--- src/rtl/noc_pkg.sv ---
`default_nettype none
// ============================================================================
// Module      : noc_pkg
// Description : Shared packet, byte-count and receive-FSM types for the router.
// Revision    : 1.0 - initial release
// ============================================================================
package noc_pkg;

    typedef struct packed {
        logic [3:0]  srcID;
        logic [3:0]  destID;
        logic [23:0] data;
    } pkt_t;

    localparam int PKT_BYTES = 4;

    typedef enum logic [1:0] {
        RX_IDLE = 2'd0,
        RX_B1   = 2'd1,
        RX_B2   = 2'd2,
        RX_B3   = 2'd3
    } rx_state_t;

endpackage
`default_nettype wire

--- src/rtl/pkt_fifo.sv ---
`default_nettype none
// ============================================================================
// Module      : pkt_fifo
// Description : First-word-fall-through pkt_t queue; head reads as 0 when empty.
// Revision    : 1.0 - initial release
// ============================================================================
module pkt_fifo
    import noc_pkg::*;
#(
    parameter int DEPTH = 4
) (
    input  logic                         clk,
    input  logic                         rst_b,
    input  logic                         we,
    input  logic                         re,
    input  pkt_t                         data_in,
    output logic                         full,
    output logic                         empty,
    output logic [$clog2(DEPTH+1)-1:0]   count,
    output pkt_t                         data_out
);

    localparam int c_ptr_w = $clog2(DEPTH);
    localparam int c_cnt_w = $clog2(DEPTH+1);

    pkt_t                r_mem [DEPTH];
    logic [c_ptr_w-1:0]  r_wr_ptr;
    logic [c_ptr_w-1:0]  r_rd_ptr;
    logic [c_cnt_w-1:0]  r_count;
    logic                w_push;
    logic                w_pop;

    // A write into a full queue is accepted when the head leaves at the same edge.
    assign w_pop  = re & ~empty;
    assign w_push = we & (~full | w_pop);

    always_ff @(posedge clk or posedge rst_b) begin
        if (rst_b) begin
            r_wr_ptr <= '0;
            r_rd_ptr <= '0;
            r_count  <= '0;
        end else begin
            if (w_push) r_wr_ptr <= r_wr_ptr + c_ptr_w'(1);
            if (w_pop)  r_rd_ptr <= r_rd_ptr + c_ptr_w'(1);
            case ({w_push, w_pop})
                2'b10:   r_count <= r_count + c_cnt_w'(1);
                2'b01:   r_count <= r_count - c_cnt_w'(1);
                default: r_count <= r_count;
            endcase
        end
    end

    always_ff @(posedge clk) begin
        if (w_push) r_mem[r_wr_ptr] <= data_in;
    end

    assign full     = (r_count == c_cnt_w'(DEPTH));
    assign empty    = (r_count == '0);
    assign count    = r_count;
    assign data_out = empty ? pkt_t'('0) : r_mem[r_rd_ptr];

endmodule
`default_nettype wire

--- src/rtl/node_rx_port.sv ---
`default_nettype none
// ============================================================================
// Module      : node_rx_port
// Description : Node receive port: assembles 4 bytes into a pkt_t and queues it.
// Revision    : 1.0 - initial release
// ============================================================================
module node_rx_port
    import noc_pkg::*;
#(
    parameter int DEPTH  = 4,
    parameter int PORTID = 0
) (
    input  logic                         clk,
    input  logic                         rst_b,
    input  logic [7:0]                   payload_in,
    input  logic                         put,
    output logic                         free,
    output logic [31:0]                  pkt_out,
    output logic                         pkt_out_avail,
    input  logic                         req,
    output logic                         drop_err,
    output logic [$clog2(DEPTH+1)-1:0]   occupancy
);

    localparam int c_cnt_w  = $clog2(DEPTH+1);
    localparam int c_hold_w = (PKT_BYTES-1)*8;
    localparam logic [c_cnt_w:0] c_depth = (c_cnt_w+1)'(DEPTH);

    if (DEPTH < 2 || PORTID < 0) begin : g_param_check
        $error("node_rx_port: DEPTH must be >= 2 and PORTID non-negative");
    end

    rx_state_t            r_state;
    rx_state_t            w_state_nxt;
    logic [c_hold_w-1:0]  r_hold;
    logic                 r_drop;
    logic                 w_push;
    logic                 w_pop;
    logic                 w_drop;
    logic                 w_full;
    logic                 w_empty;
    logic [c_cnt_w-1:0]   w_count;
    logic [c_cnt_w:0]     w_slots;
    pkt_t                 w_pkt;
    pkt_t                 w_head;

    always_ff @(posedge clk or posedge rst_b) begin
        if (rst_b) r_state <= RX_IDLE;
        else       r_state <= w_state_nxt;
    end

    always_comb begin
        w_state_nxt = r_state;
        if (put) begin
            case (r_state)
                RX_IDLE: if (free) w_state_nxt = RX_B1;
                RX_B1:   w_state_nxt = RX_B2;
                RX_B2:   w_state_nxt = RX_B3;
                RX_B3:   w_state_nxt = RX_IDLE;
                default: w_state_nxt = RX_IDLE;
            endcase
        end
    end

    // An in-flight packet holds a slot, so the final-byte write always fits.
    always_comb begin
        w_slots = {1'b0, w_count} + {{c_cnt_w{1'b0}}, (r_state != RX_IDLE)};
        free    = (w_slots < c_depth);
        w_pop   = req & ~w_empty;
        w_push  = (r_state == RX_B3) & put & (~w_full | w_pop);
        w_drop  = (r_state == RX_IDLE) & put & ~free;
    end

    always_ff @(posedge clk or posedge rst_b) begin
        if (rst_b) begin
            r_hold <= '0;
            r_drop <= 1'b0;
        end else begin
            r_drop <= w_drop;
            if (put) begin
                case (r_state)
                    RX_IDLE: if (free) r_hold[23:16] <= payload_in;
                    RX_B1:   r_hold[15:8] <= payload_in;
                    RX_B2:   r_hold[7:0]  <= payload_in;
                    default: r_hold <= r_hold;
                endcase
            end
        end
    end

    assign w_pkt = pkt_t'({r_hold, payload_in});

    pkt_fifo #(
        .DEPTH    (DEPTH)
    ) u_fifo (
        .clk      (clk),
        .rst_b    (rst_b),
        .we       (w_push),
        .re       (w_pop),
        .data_in  (w_pkt),
        .full     (w_full),
        .empty    (w_empty),
        .count    (w_count),
        .data_out (w_head)
    );

    assign pkt_out       = w_head;
    assign pkt_out_avail = ~w_empty;
    assign occupancy     = w_count;
    assign drop_err      = r_drop;

endmodule
`default_nettype wire
--- config.mk ---
export PLATFORM = asap7
export DESIGN_NAME = node_rx_port
export DESIGN_NICKNAME = d
export VERILOG_FILES = /design/src/rtl/noc_pkg.sv /design/src/rtl/pkt_fifo.sv /design/src/rtl/node_rx_port.sv
export SDC_FILE = /design/constraint.sdc
export NUM_CORES = 1
export LEC_CHECK = 0
export BUFFER_PORTS_ARGS = -buffer_cell BUFx2_ASAP7_75t_R
export CAP_MARGIN = 0
export CORE_MARGIN = 0.75
export CORE_UTILIZATION = 55
export CORNER = TC
export DETAILED_ROUTE_END_ITERATION = 16
export PLACE_DENSITY = 0.73
export SLEW_MARGIN = 20
export SYNTH_ARGS = -nofsm -noshare
export SYNTH_HDL_FRONTEND = slang
export SYNTH_SLANG_ARGS = --single-unit
--- constraint.sdc ---
# times in ps, capacitances in fF
create_clock -name clk -period 320 [get_ports clk]
set_clock_uncertainty 15 [all_clocks]
set_input_delay 0 -clock clk [delete_from_list [all_inputs] [get_ports clk]]
set_output_delay 0 -clock clk [all_outputs]
set_load 1 [all_outputs]
== After elaboration in Yosys (flattened, before gate mapping) ==
Memories as Yosys holds them, arrays and structs flattened.
Cells that the tools add are included.
Widths: inputs -> output; s select.
Operators by class
  $add $sub $neg: 5
  $mul: 0
  divide/modulo/power cells: 0
  order comparisons: 1
  eq/ne operators: 7
  shift operators: 0
  muxes and demuxes: 6
  bitwise gates (word level): 12
  reduce and logical (&&, ||, !) cells: 8
Operators with widths (number)
  $mux 32: 1
  $pmux 2 s4: 1
  $and 1x1->1: 7
  $eq 2x2->1 const B: 3
  $pmux 3 s2: 1
  $reduce_and 2->1: 3
  $add 2x1->2 const B: 2
  $add 3x1->4: 1
  $eq 2x1->1 const B: 2
  $lt 4x3->1 const B: 1
  $reduce_bool 2->1: 2
  $add 3x1->3 const B: 1
  $eq 3x3->1 const B: 1
  $logic_not 3->1: 1
  $not 1->1: 3
  $reduce_and 3->1: 1
  $sub 3x1->3 const B: 1
  $logic_not 2->1: 1
  $mux 1: 2
  $mux 2: 1
  $ne 2x2->1 const B: 1
  $or 1x1->1: 2
Word-level totals
  flip-flop bits (word level): 34
  latch bits: 0
  bits in writable memories: 128
  memory bits (read-only): 0
  output and inout port bits: 38
  memories kept: 1
Memories
  u_fifo.r_mem: words 4, bits a word 32, rd ports 1, clocked after Yosys merged registers in 0, wr ports 1, RTL line pkt_fifo.sv:26  | pkt_t r_mem [DEPTH];

== Logic depth before layout (Yosys ltp) ==
Gate-level depths: netlist of run 1.
  word-level depth: 8
  gate-level depth with buffers: 8
  gate-level depth less buffers: 4

== By module ==
Synthesis of run 1 repeated with hierarchy kept, for this count alone.
Second synthesis, totals
  cell total of the unflattened synthesis: 860
  area total of the unflattened synthesis: 112.106 µm²
By module, submodules not included
  pkt_fifo: instances 1, cells an instance 722, area an instance 91.927 µm², sequential area each 39.978 µm²
  node_rx_port: instances 1, cells an instance 138, area an instance 20.179 µm², sequential area each 10.235 µm²

== Least setup slack after synthesis of run 1 ==
OpenSTA, ideal clock, no wires.
  kind: register to register
  start: reg r_state[1]
  end: mem u_fifo.r_mem[3][0] (netlist name)
  library setup time: 19.0 ps
  arrival: 248.7 ps
  setup slack: 37.3 ps
  stages on the path, launching flop included: 6
  buffers on the path: 1
  clock period less this slack: 282.7 ps
  path through: DFFASRHQNx1 -> INVx1 -> AND4x2 -> BUFx3 -> AND3x1 -> OA21x2
On the way
  longest elaborated chain between the ends: 6
RTL lines
  start, declared: RTL line node_rx_port.sv:33  | rx_state_t r_state;
  start signal, assigned: RTL line node_rx_port.sv:49  | else r_state <= w_state_nxt;
  $eq 2x2->1: RTL line node_rx_port.sv:70  | w_push = (r_state == RX_B3) & put & (~w_full | w_pop);
  $and 1x1->1 (2 in a row): RTL line node_rx_port.sv:70
  $and 1x1->1: RTL line pkt_fifo.sv:35  | assign w_push = we & (~full | w_pop);
  $mux 1: RTL line pkt_fifo.sv:54  | if (w_push) r_mem[r_wr_ptr] <= data_in;
  $mux 1 (not written as such): RTL line pkt_fifo.sv:54
  end, declared: RTL line pkt_fifo.sv:26
Every way passes these cells.

== Worst setup path after layout of run 1 ==
  start: reg u_fifo.r_rd_ptr[0]
  end: out pkt_out[9]
On the way
  longest elaborated chain between the ends: 2
RTL lines
  start, declared: RTL line pkt_fifo.sv:28  | logic [c_ptr_w-1:0] r_rd_ptr;
  start signal, assigned: RTL line pkt_fifo.sv:44  | if (w_pop) r_rd_ptr <= r_rd_ptr + c_ptr_w'(1);
  $mem_v2 4x32
  $mux 32: RTL line pkt_fifo.sv:60  | assign data_out = empty ? pkt_t'('0) : r_mem[r_rd_ptr];
  end, declared: RTL line node_rx_port.sv:18  | output logic [31:0] pkt_out,
Every way passes these cells.

==> results of run 1 <==
per-stage QoR:
| step | std cells | worst slack (ps) | hold slack, ps | power [uW] |
|---|---|---|---|---|
| detailed placement | 982 | 29.8 | 23.4 | 2490 |
| CTS | 1070 | -0.694 | 0.384 | 3150 |
| floorplan | 890 | 37.3 | -9.93 | 2300 |
| global route | 1082 | -5.42 | 0.0624 | 3360 |
| finish | 1082 | -1.12 | 1.25 | 3260 |
| global placement | 982 | 36.6 | 22.6 | 2460 |
synth_stat cells, drive strengths merged:
cell / n / share of area [%]
AND2: 7 / 0.53
AND3: 5 / 0.38
AND4: 124 / 11
AND5: 1 / 0.10
AO21: 6 / 0.45
AOI21: 123 / 12
AOI211: 1 / 0.15
BUF: 91 / 6.8
DFFASRHQN: 34 / 11
DFFHQN: 128 / 32
INV: 85 / 3.2
NAND2: 92 / 6.9
NOR2: 3 / 0.23
NOR3: 1 / 0.14
OA21: 67 / 5.9
OA211: 66 / 6.6
OR2: 2 / 0.15
OR3: 7 / 0.53
OR4: 11 / 1.1
OR5: 1 / 0.10
TIEHI: 1 / 0.038
XNOR2: 1 / 0.14
worst min-delay path, cell delays in order:
cell and delay [ps]:
BUFx2 15, BUFx2 20, BUFx2 29, INVx2 13
NAND2x1 10, AOI21x1 13, NOR3x1 16
flip-flops by register name, indices dropped and copies added (netlist names):
register and cells:
u_fifo.r_mem 128, u_fifo.r_wr_ptr 2, u_fifo.count 3, u_fifo.r_rd_ptr 2
r_state 2, drop_err 1, r_hold 24
repair_timing:
action,in CTS,in global routing
setup buffers,2,5
hold buffers,53,0
gates cloned,1,7
endpoints found under the hold margin,99,0
setup endpoints to repair,33,32
pin swaps,0,1
gates resized for setup,4,35
power by group through the flow:
stage          clock network (uW)  registers (uW)  logic [uW]
2_1_floorplan                   0            1310         986
3_3_place_gp                    0            1340        1120
3_5_place_dp                    0            1350        1130
4_1_cts                       628            1330        1190
5_1_grt                       648            1360        1360
6_report                      629            1340        1300
layer usage:
metal,wire (um),vias to the layer above
M7,0,-
M6,0,0
M5,39,0
M4,291,57
M3,1370,601
M2,921,4733
M1,-,3202
path summary, 6_finish.rpt:
kind,from,endpoint,slack (ps),cells after the start
max in group asynchronous,rst_b,r_hold[1]$_DFFE_PP0P_,232,7
min,req,u_fifo.count[0]$_DFFE_PP0P_,1,7
max reg2reg,r_state[1]$_DFFE_PP0P_,r_hold[16]$_DFFE_PP0P_,8,5
min in group asynchronous,rst_b,u_fifo.count[0]$_DFFE_PP0P_,8,7
min reg2reg,u_fifo.r_mem[3][25]$_DFFE_PP_,u_fifo.r_mem[3][25]$_DFFE_PP_,38,1
max,u_fifo.r_rd_ptr[0]$_DFFE_PP0P_,pkt_out[9],-1,5
cell families (layout without fill, tap and decap cells):
family	Yosys count	count (layout)
buffers and inverters	176	262
and+or+nand+nor	254	254
xor gates and xnor gates	1	1
AOI/OAI and AO/OA	263	263
other	1	34
DFF	162	162
final cells by class:
class,instances,area (sq um)
sequential,162,50.2
clock buffer,30,6.20
fill,1024,74.7
multi-input combinational,518,54.9
inverter,85,3.78
clock inverter,2,0.146
timing repair buffer,145,13.3
tap,106,3.09
tie,34,1.49
==> impl_metrics.yaml, run 1 <==
outcome:
  status: "finished, violations left"
  failed_checks: "setup timing"
logic_synthesis:
  synth_comb_area_leader: "compound AO/OA/AOI/OAI gates"
  synthSimpleGateAreaFrac_pct: 21.1
  syn_inst: 857
  syn_area_per_cell_sq_um: 0.136
  netlist-cell-type-count: 30
  synth_seq_cells: 162
  synth_compound_area_share_pct: 25.5
  synth-xor-area-share_pct: 0.138
  yosys.area_share.adder_pct: 0
  synth-seq-area-share_pct: 43.2
  syn_area_sq_um: 116
  ys.warnings.count: 1
sta:
  hold_viol_final: 0
  setup_slack_ps: -1.12
  tightest_slew_ps: 158
  max_freq_ghz: 3.11
  finalCriticalPeriod_ps: 321
  fin_setup_tns_ps: -3.19
  setup_viol_count_final: 4
  min_period_over_period_pct: 100
  rsz0062_at_grt: "true"
  drv_slew: 0
  slew_headroom_pct: 50.5
pwr:
  ir_drop_v: 0.00869
  p_leak_uw: 0.114
  combPwrFrac_pct: 39.7
  pwr-share-seq_pct: 41.0
  intPower_uw: 2150
  switching_share_pct: 34.1
  clkPwrFrac_pct: 19.3
  power_density_mw_per_mm2: 24500
  p_sw_uw: 1110
flow_run:
  max_cap_violations: 0
worst_setup_path:
  crit_fanout: 42
  crit_required_ps: 305
  critPathTopFamily: "buffers and inverters"
  crit_path_end_kind: "primary output"
  cpPeakStageDelay_ps: 65
  crit_slowest_cell: "DFFASRHQNx1"
  crit_path_start_kind: "flop"
  crit_buf_inv: 3
  path_cells: "BUFx6f, BUFx12f, OA211x2, OA21x2, BUFx2"
  cp.arrival_ps: 306
  path_class: "reg2out"
die:
  die_y_um: 16.0
  io-pin-count: 50
  std_cell_rows: 53
  start_util_pct: 55.9
  core_sq_um: 208
  die_w_um: 16.0
  die_area_sq_um: 257
final_layout:
  n_antenna_cell: 0
  nets: 975
  final_area_sq_um: 133
  final_cell_mix: "DFFHQNx1 (128), AOI21x1 (123), AND4x1 (122)"
  final_common_cell: "DFFHQNx1"
  area_delta_synth_final_pct: 14.6
  fin_util_pct: 64.0
  drive_gt1_share_pct: 35.3
clock_network:
  cts_buffer_depth: 2
  clkLatencyLatePin_ps: 86
  numClockSinks: 162
  htree_levels: 4
  cts_root_buf: "BUFx4"
  cts_tree: "built"
  path_clk_slew_ps: 18
  cts_buffers: 17
route:
  viasPerCell: 7.94
  wl_um: 2620
  wl_per_cell_um: 2.43
  firstDrtPassIters: 4
  drt_iter0_markers: 266
  drc: 0
  drtAntennaViolNets: 0
  vias: 8593
worst_hold_path:
  hp-class: "in2reg"
grt:
  grt_busiest_layer: "M2"
  gr-total-overflow: 0
  grt_pass1_vias: 7778
  use_m4_pct: 2.43
  grt_max_degree: 74
  track_usage_pct: 12.1
  grtUsagem2_pct: 28.4
  grt_use_m3_pct: 25.7
  grt_pass1_wl_um: 4040
place:
  placed_area_sq_um: 119
  hpwl_um: 1520
  place.gp.congestion: 0.564
  io_buffers: 49
No activity file was read; power rests on OpenSTA's default activity.
==> run 2: changes to the inputs <==
--- a/config.mk
+++ b/config.mk
@@ -8,5 +8,4 @@
 export BUFFER_PORTS_ARGS = -buffer_cell BUFx2_ASAP7_75t_R
 export CAP_MARGIN = 0
-export CORE_MARGIN = 0.75
 export CORE_UTILIZATION = 55
 export CORNER = TC
--- a/constraint.sdc
+++ b/constraint.sdc
@@ -4,3 +4,3 @@
 set_input_delay 0 -clock clk [delete_from_list [all_inputs] [get_ports clk]]
 set_output_delay 0 -clock clk [all_outputs]
-set_load 1 [all_outputs]
+set_load 10 [all_outputs]
==> run 2 against run 1 <==
The run still ends with setup timing unresolved. Final cell count fell by 0.18%. Sequential power barely moved. First-iteration DRC count fell by 12%. Clock power fell by 15%. Routed wire length fell by 1.0%. Combinational power rose by 26%. Cell area rose by 0.50%. Power rose by 7.4%. Flip-flop and latch count did not move. Clock-buffer cell count fell by 9. Critical path type unchanged.
==> impl_metrics.yaml, run 2 (synthesis gave the netlist of run 1 again) <==
sta:
  rsz0062_at_grt: "true"
  tightest_slew_ps: 167
  whs_ps: 2.44
  drv_slew: 0
  slew_headroom_pct: 47.8
  max_freq_ghz: 3.05
  hold_viol_final: 0
  min_period_over_period_pct: 102
  setup_slack_ps: -7.46
  finalCriticalPeriod_ps: 327
  setup_viol_count_final: 32
  fin_setup_tns_ps: -163
clock_network:
  cts_root_buf: "BUFx4"
  cts_tree: "built"
  htree_levels: 4
  cts_buffers: 17
  path_clk_slew_ps: 19
  numClockSinks: 162
  cts_buffer_depth: 2
  clkLatencyLatePin_ps: 86
route:
  drtAntennaViolNets: 0
  firstDrtPassIters: 4
  wl_um: 2600
  vias: 8543
  drc: 0
  viasPerCell: 7.91
  wl_per_cell_um: 2.40
  drt_iter0_markers: 233
grt:
  grt_pass1_wl_um: 4050
  grt_max_degree: 68
  grt_pass1_vias: 7893
  gr-total-overflow: 0
  track_usage_pct: 11.4
final_layout:
  area_delta_synth_final_pct: 15.2
  nets: 973
  drive_gt1_share_pct: 34.3
  largest_reg_flops: 128
  final_common_cell: "DFFHQNx1"
  n_antenna_cell: 0
  top_register: "u_fifo.r_mem"
  fin_util_pct: 64.6
  final_cell_mix: "DFFHQNx1 (128), AOI21x1 (123), AND4x1 (122)"
worst_setup_path:
  crit_path_end_kind: "primary output"
  path_class: "reg2out"
  path_cells: "BUFx6f, BUFx16f, NAND2x1, OA211x2, OA21x2, BUFx6f"
  crit_required_ps: 305
  r2r_slack_ps: 11
  endpoint: "pkt_out[18]"
  crit_fanout: 18
  path_depth: 6
  crit_buf_inv: 3
  cp.arrival_ps: 312
  cpPeakStageDelay_ps: 64
  crit_slowest_cell: "DFFASRHQNx1"
  startpoint: "u_fifo.r_rd_ptr[0]$_DFFE_PP0P_"
  crit_path_frequent_cell: "BUFx6f"
  crit_path_start_kind: "flop"
  worstReg2RegStart: "r_state[1]$_DFFE_PP0P_"
  rr_worst_depth: 5
  critPathTopFamily: "buffers and inverters"
  r2r-end: "u_fifo.r_mem[0][17]$_DFFE_PP_"
place:
  hpwl_um: 1510
  place_ws_ps: 27.2
  place.gp.congestion: 0.546
  io_buffers: 49
outcome:
  failed_checks: "setup timing"
  status: "finished, violations left"
pwr:
  p_leak_uw: 0.116
  ir_drop_v: 0.00774
  p_sw_uw: 1390
  switching_share_pct: 39.6
  power_density_mw_per_mm2: 26200
  combPwrFrac_pct: 46.8
  pwr-share-seq_pct: 38.0
  clkPwrFrac_pct: 15.2
  intPower_uw: 2120
  total_power_uw: 3510
die:
  core_sq_um: 207
  die_area_sq_um: 273
  start_util_pct: 56.1
  die_y_um: 16.5
  std_cell_rows: 53
  io-pin-count: 50
  die_w_um: 16.5
worst_hold_path:
  hp-class: "in2reg"
flow_run:
  max_cap_violations: 0
## run 2: routing by layer
layer / GRT usage [%] / wire, um
M7: 0 / 0
M6: 0 / 1
M5: 2.40 / 47
M4: 2.32 / 303
M3: 24.5 / 1350
M2: 26.2 / 895
## run 2: worst min-delay path by stage
| stage | from | to | depth (start not counted) |
|---|---|---|---|
| CTS | put | r_state[0]$_DFFE_PP0P_ | 7 |
| global route | put | r_state[0]$_DFFE_PP0P_ | 7 |
| finish | put | r_state[0]$_DFFE_PP0P_ | 7 |
| detailed placement | put | drop_err$_DFF_PP0_ | 2 |
| global placement | put | drop_err$_DFF_PP0_ | 2 |
| floorplan | put | drop_err$_DFF_PP0_ | 1 |
## run 2: metrics by stage
step           instance area (sq um)  instances
5_1_grt                          134       1080
2_1_floorplan                    118        890
6_report                         134       1080
3_3_place_gp                     120        985
4_1_cts                          133       1078
3_5_place_dp                     120        985
## run 2: cell type report
| type | count | area [sq um] |
|---|---|---|
| clock buffer | 21 | 4.10 |
| fill | 1004 | 73.3 |
| clock inverter | 11 | 1.53 |
| timing repair buffer | 143 | 15.2 |
| tap | 106 | 3.09 |
| inverter | 85 | 3.81 |
| multi-input combinational | 518 | 54.4 |
| sequential | 162 | 50.2 |
| tie | 34 | 1.49 |
## run 2: worst min-delay path, delay by kind of cell
kind                   cells  cell delay (ps)
buffers and inverters      6               96
AO/OA/AOI/OAI              1               21
## run 2: timing repair
item,CTS,global route
setup buffers,3,0
gates cloned,4,1
pin swaps,0,4
endpoints found under the hold margin,99,2
hold buffers,54,1
gates resized for setup,124,2
setup endpoints to repair,33,32
## run 2: power groups by stage
stage          combinational [uW]  clock [uW]  sequential (uW)
2_1_floorplan                1240           0             1310
3_3_place_gp                 1390           0             1340
3_5_place_dp                 1400           0             1350
4_1_cts                      1630         535             1330
5_1_grt                      1700         553             1350
6_report                     1640         533             1330
==> run 3: changes to the inputs <==
--- a/config.mk
+++ b/config.mk
@@ -8,8 +8,11 @@
 export BUFFER_PORTS_ARGS = -buffer_cell BUFx2_ASAP7_75t_R
 export CAP_MARGIN = 0
-export CORE_UTILIZATION = 55
+export CELL_PAD_IN_SITES_DETAIL_PLACEMENT = 0
+export CELL_PAD_IN_SITES_GLOBAL_PLACEMENT = 1
+export CORE_UTILIZATION = 49
 export CORNER = TC
 export DETAILED_ROUTE_END_ITERATION = 16
-export PLACE_DENSITY = 0.73
+export MAX_ROUTING_LAYER = M5
+export PLACE_DENSITY = 0.79
 export SLEW_MARGIN = 20
 export SYNTH_ARGS = -nofsm -noshare
==> constraint.sdc (replaced) <==
# times in ps, capacitances in fF
create_clock -name clk -period 320 [get_ports clk]
set_clock_uncertainty 15 [all_clocks]
set_input_delay 64 -clock clk [delete_from_list [all_inputs] [get_ports clk]]
set_output_delay 64 -clock clk [all_outputs]
set_load 10 [all_outputs]
==> run 3 against run 2 <==
The run still ends with setup timing unresolved. Via count decreased by 2.9%. Routed wire length increased by 2.0%. Utilization decreased by 6.6 points. Power increased by 2.7%. Hold slack improved by 12 ps. Final cell count decreased by 1.8%. Clock power increased by 7.1%. First-iteration DRC count decreased by 15%. Non-clock buffer count decreased by 25.
==> impl_metrics.yaml, run 3 (synthesis gave the netlist of run 1 again) <==
worst_setup_path:
  crit_fanout: 7
  crit_required_ps: 241
  path_class: "reg2out"
  cp.arrival_ps: 309
  crit_path_end_kind: "primary output"
  crit_path_start_kind: "flop"
clock_network:
  numClockSinks: 162
  clkLatencyLatePin_ps: 87
  path_clk_slew_ps: 18
  htree_levels: 4
  cts_buffer_depth: 2
  cts_root_buf: "BUFx4"
  cts_tree: "built"
  cts_buffers: 17
die:
  std_cell_rows: 56
  core_sq_um: 232
  die_y_um: 17.4
  io-pin-count: 50
  start_util_pct: 50.1
  die_w_um: 17.4
  die_area_sq_um: 303
place:
  hpwl_um: 1590
  io_buffers: 49
  place.gp.congestion: 0.600
  placed_cells: 1000
  placed_area_sq_um: 121
  place_ws_ps: 3.59
grt:
  gr-total-overflow: 0
  grt_max_degree: 73
  grt_pass1_wl_um: 4160
  track_usage_pct: 14.1
  grt_pass1_vias: 7815
final_layout:
  nFillCells: 1143
  top_register: "u_fifo.r_mem"
  final_common_cell: "DFFHQNx1"
  drive_gt1_share_pct: 32.7
  largest_reg_flops: 128
  n_antenna_cell: 0
  fin_cells: 1061
  final_area_sq_um: 134
  area_delta_synth_final_pct: 15.8
  nets: 948
  final_cell_mix: "DFFHQNx1 (128), AOI21x1 (123), AND4x1 (122)"
route:
  drc: 0
  wl_um: 2650
  firstDrtPassIters: 4
  wl_m2_um: 979
  m3_length_um: 1330
  wl_per_cell_um: 2.50
  wl_m4_um: 276
  vias: 8294
  viasPerCell: 7.82
  drtAntennaViolNets: 0
  drt_iter0_markers: 198
sta:
  rsz0062_at_grt: "true"
  fin_setup_tns_ps: -2066
  setup_slack_ps: -68.4
  hold_viol_final: 0
  slew_headroom_pct: 56.0
  finalCriticalPeriod_ps: 388
  max_freq_ghz: 2.57
  drv_slew: 0
  min_period_over_period_pct: 121
  tightest_slew_ps: 141
  setup_viol_count_final: 34
pwr:
  p_sw_uw: 1400
  ir_drop_v: 0.00858
  power_density_mw_per_mm2: 26800
  clkPwrFrac_pct: 15.9
  intPower_uw: 2200
  combPwrFrac_pct: 47.3
  switching_share_pct: 38.9
  pwr-share-seq_pct: 36.9
  p_leak_uw: 0.120
outcome:
  failed_checks: "setup timing"
  status: "finished, violations left"
flow_run:
  max_cap_violations: 0
worst_hold_path:
  hp-class: "in2reg"
==> run 3: final cells by class <==
class	instances	area, sq um	share of cell area [%]
Multi-Input combinational cell	518	54.4	40.4
Sequential cell	162	50.2	37.3
Timing Repair Buffer	118	15.3	11.4
Clock buffer	21	4.56	3.39
Inverter	85	3.82	2.84
Tap cell	112	3.27	2.43
Tie cell	34	1.49	1.11
Clock inverter	11	1.47	1.09
==> run 3: stage by stage <==
| step | utilization (%) | power (uW) | hold WS, ps |
|---|---|---|---|
| after floorplan | - | 2560 | 36.6 |
| after global placement | 52.2 | 2750 | 37.5 |
| after detailed placement | 52.2 | 2770 | 38.4 |
| after CTS | 57.5 | 3570 | 0.0217 |
| after global routing | 58.0 | 3700 | 9.96 |
| final | 58.0 | 3600 | 14.5 |
==> run 3: path summary, 6_finish.rpt <==
kind | from | to | slack (ps) | depth (start not counted)
min in group asynchronous | rst_b | u_fifo.count[0]$_DFFE_PP0P_ | 14 | 4
min | put | drop_err$_DFF_PP0_ | 14 | 3
max | u_fifo.r_rd_ptr[0]$_DFFE_PP0P_ | pkt_out[19] | -68 | 7
max reg2reg | u_fifo.count[1]$_DFFE_PP0P_ | u_fifo.r_mem[0][17]$_DFFE_PP_ | 20 | 6
min reg2reg | u_fifo.r_mem[1][31]$_DFFE_PP_ | u_fifo.r_mem[1][31]$_DFFE_PP_ | 38 | 1
max in group asynchronous | rst_b | r_hold[10]$_DFFE_PP0P_ | 234 | 4
==> run 3: worst max-delay path: stages, from the launching register on <==
cell	delay, ps
DFFASRHQNx1	63
BUFx6f	26
BUFx12f	21
BUFx16f	21
NAND2x2	7
OA211x2	35
OA21x2	26
BUFx6f	22
==> run 3: power groups by stage <==
stage,combinational [uW],sequential (uW),clock [uW]
detailed placement,1430,1350,0
floorplan,1250,1310,0
CTS,1670,1330,572
finish,1700,1330,571
global route,1770,1350,591
global placement,1410,1340,0
==> run 3: timing repair <==
action / 4_1_cts / 5_1_grt
setup endpoints to repair: 37 / 48
resized for setup: 123 / 14
cloned: 7 / 2
endpoints found under the hold margin: 15 / 6
pin swaps: 9 / 12
setup buffers: 8 / 3
hold buffers: 8 / 2
==> run 3: routing by layer <==
| metal | GRT usage, % | share of wire [%] |
|---|---|---|
| M7 | - | 0 |
| M3 | 22.3 | 50 |
| M4 | 2.79 | 10 |
| M5 | 2.70 | 2.5 |
| M6 | - | 0 |
| M2 | 24.8 | 37 |
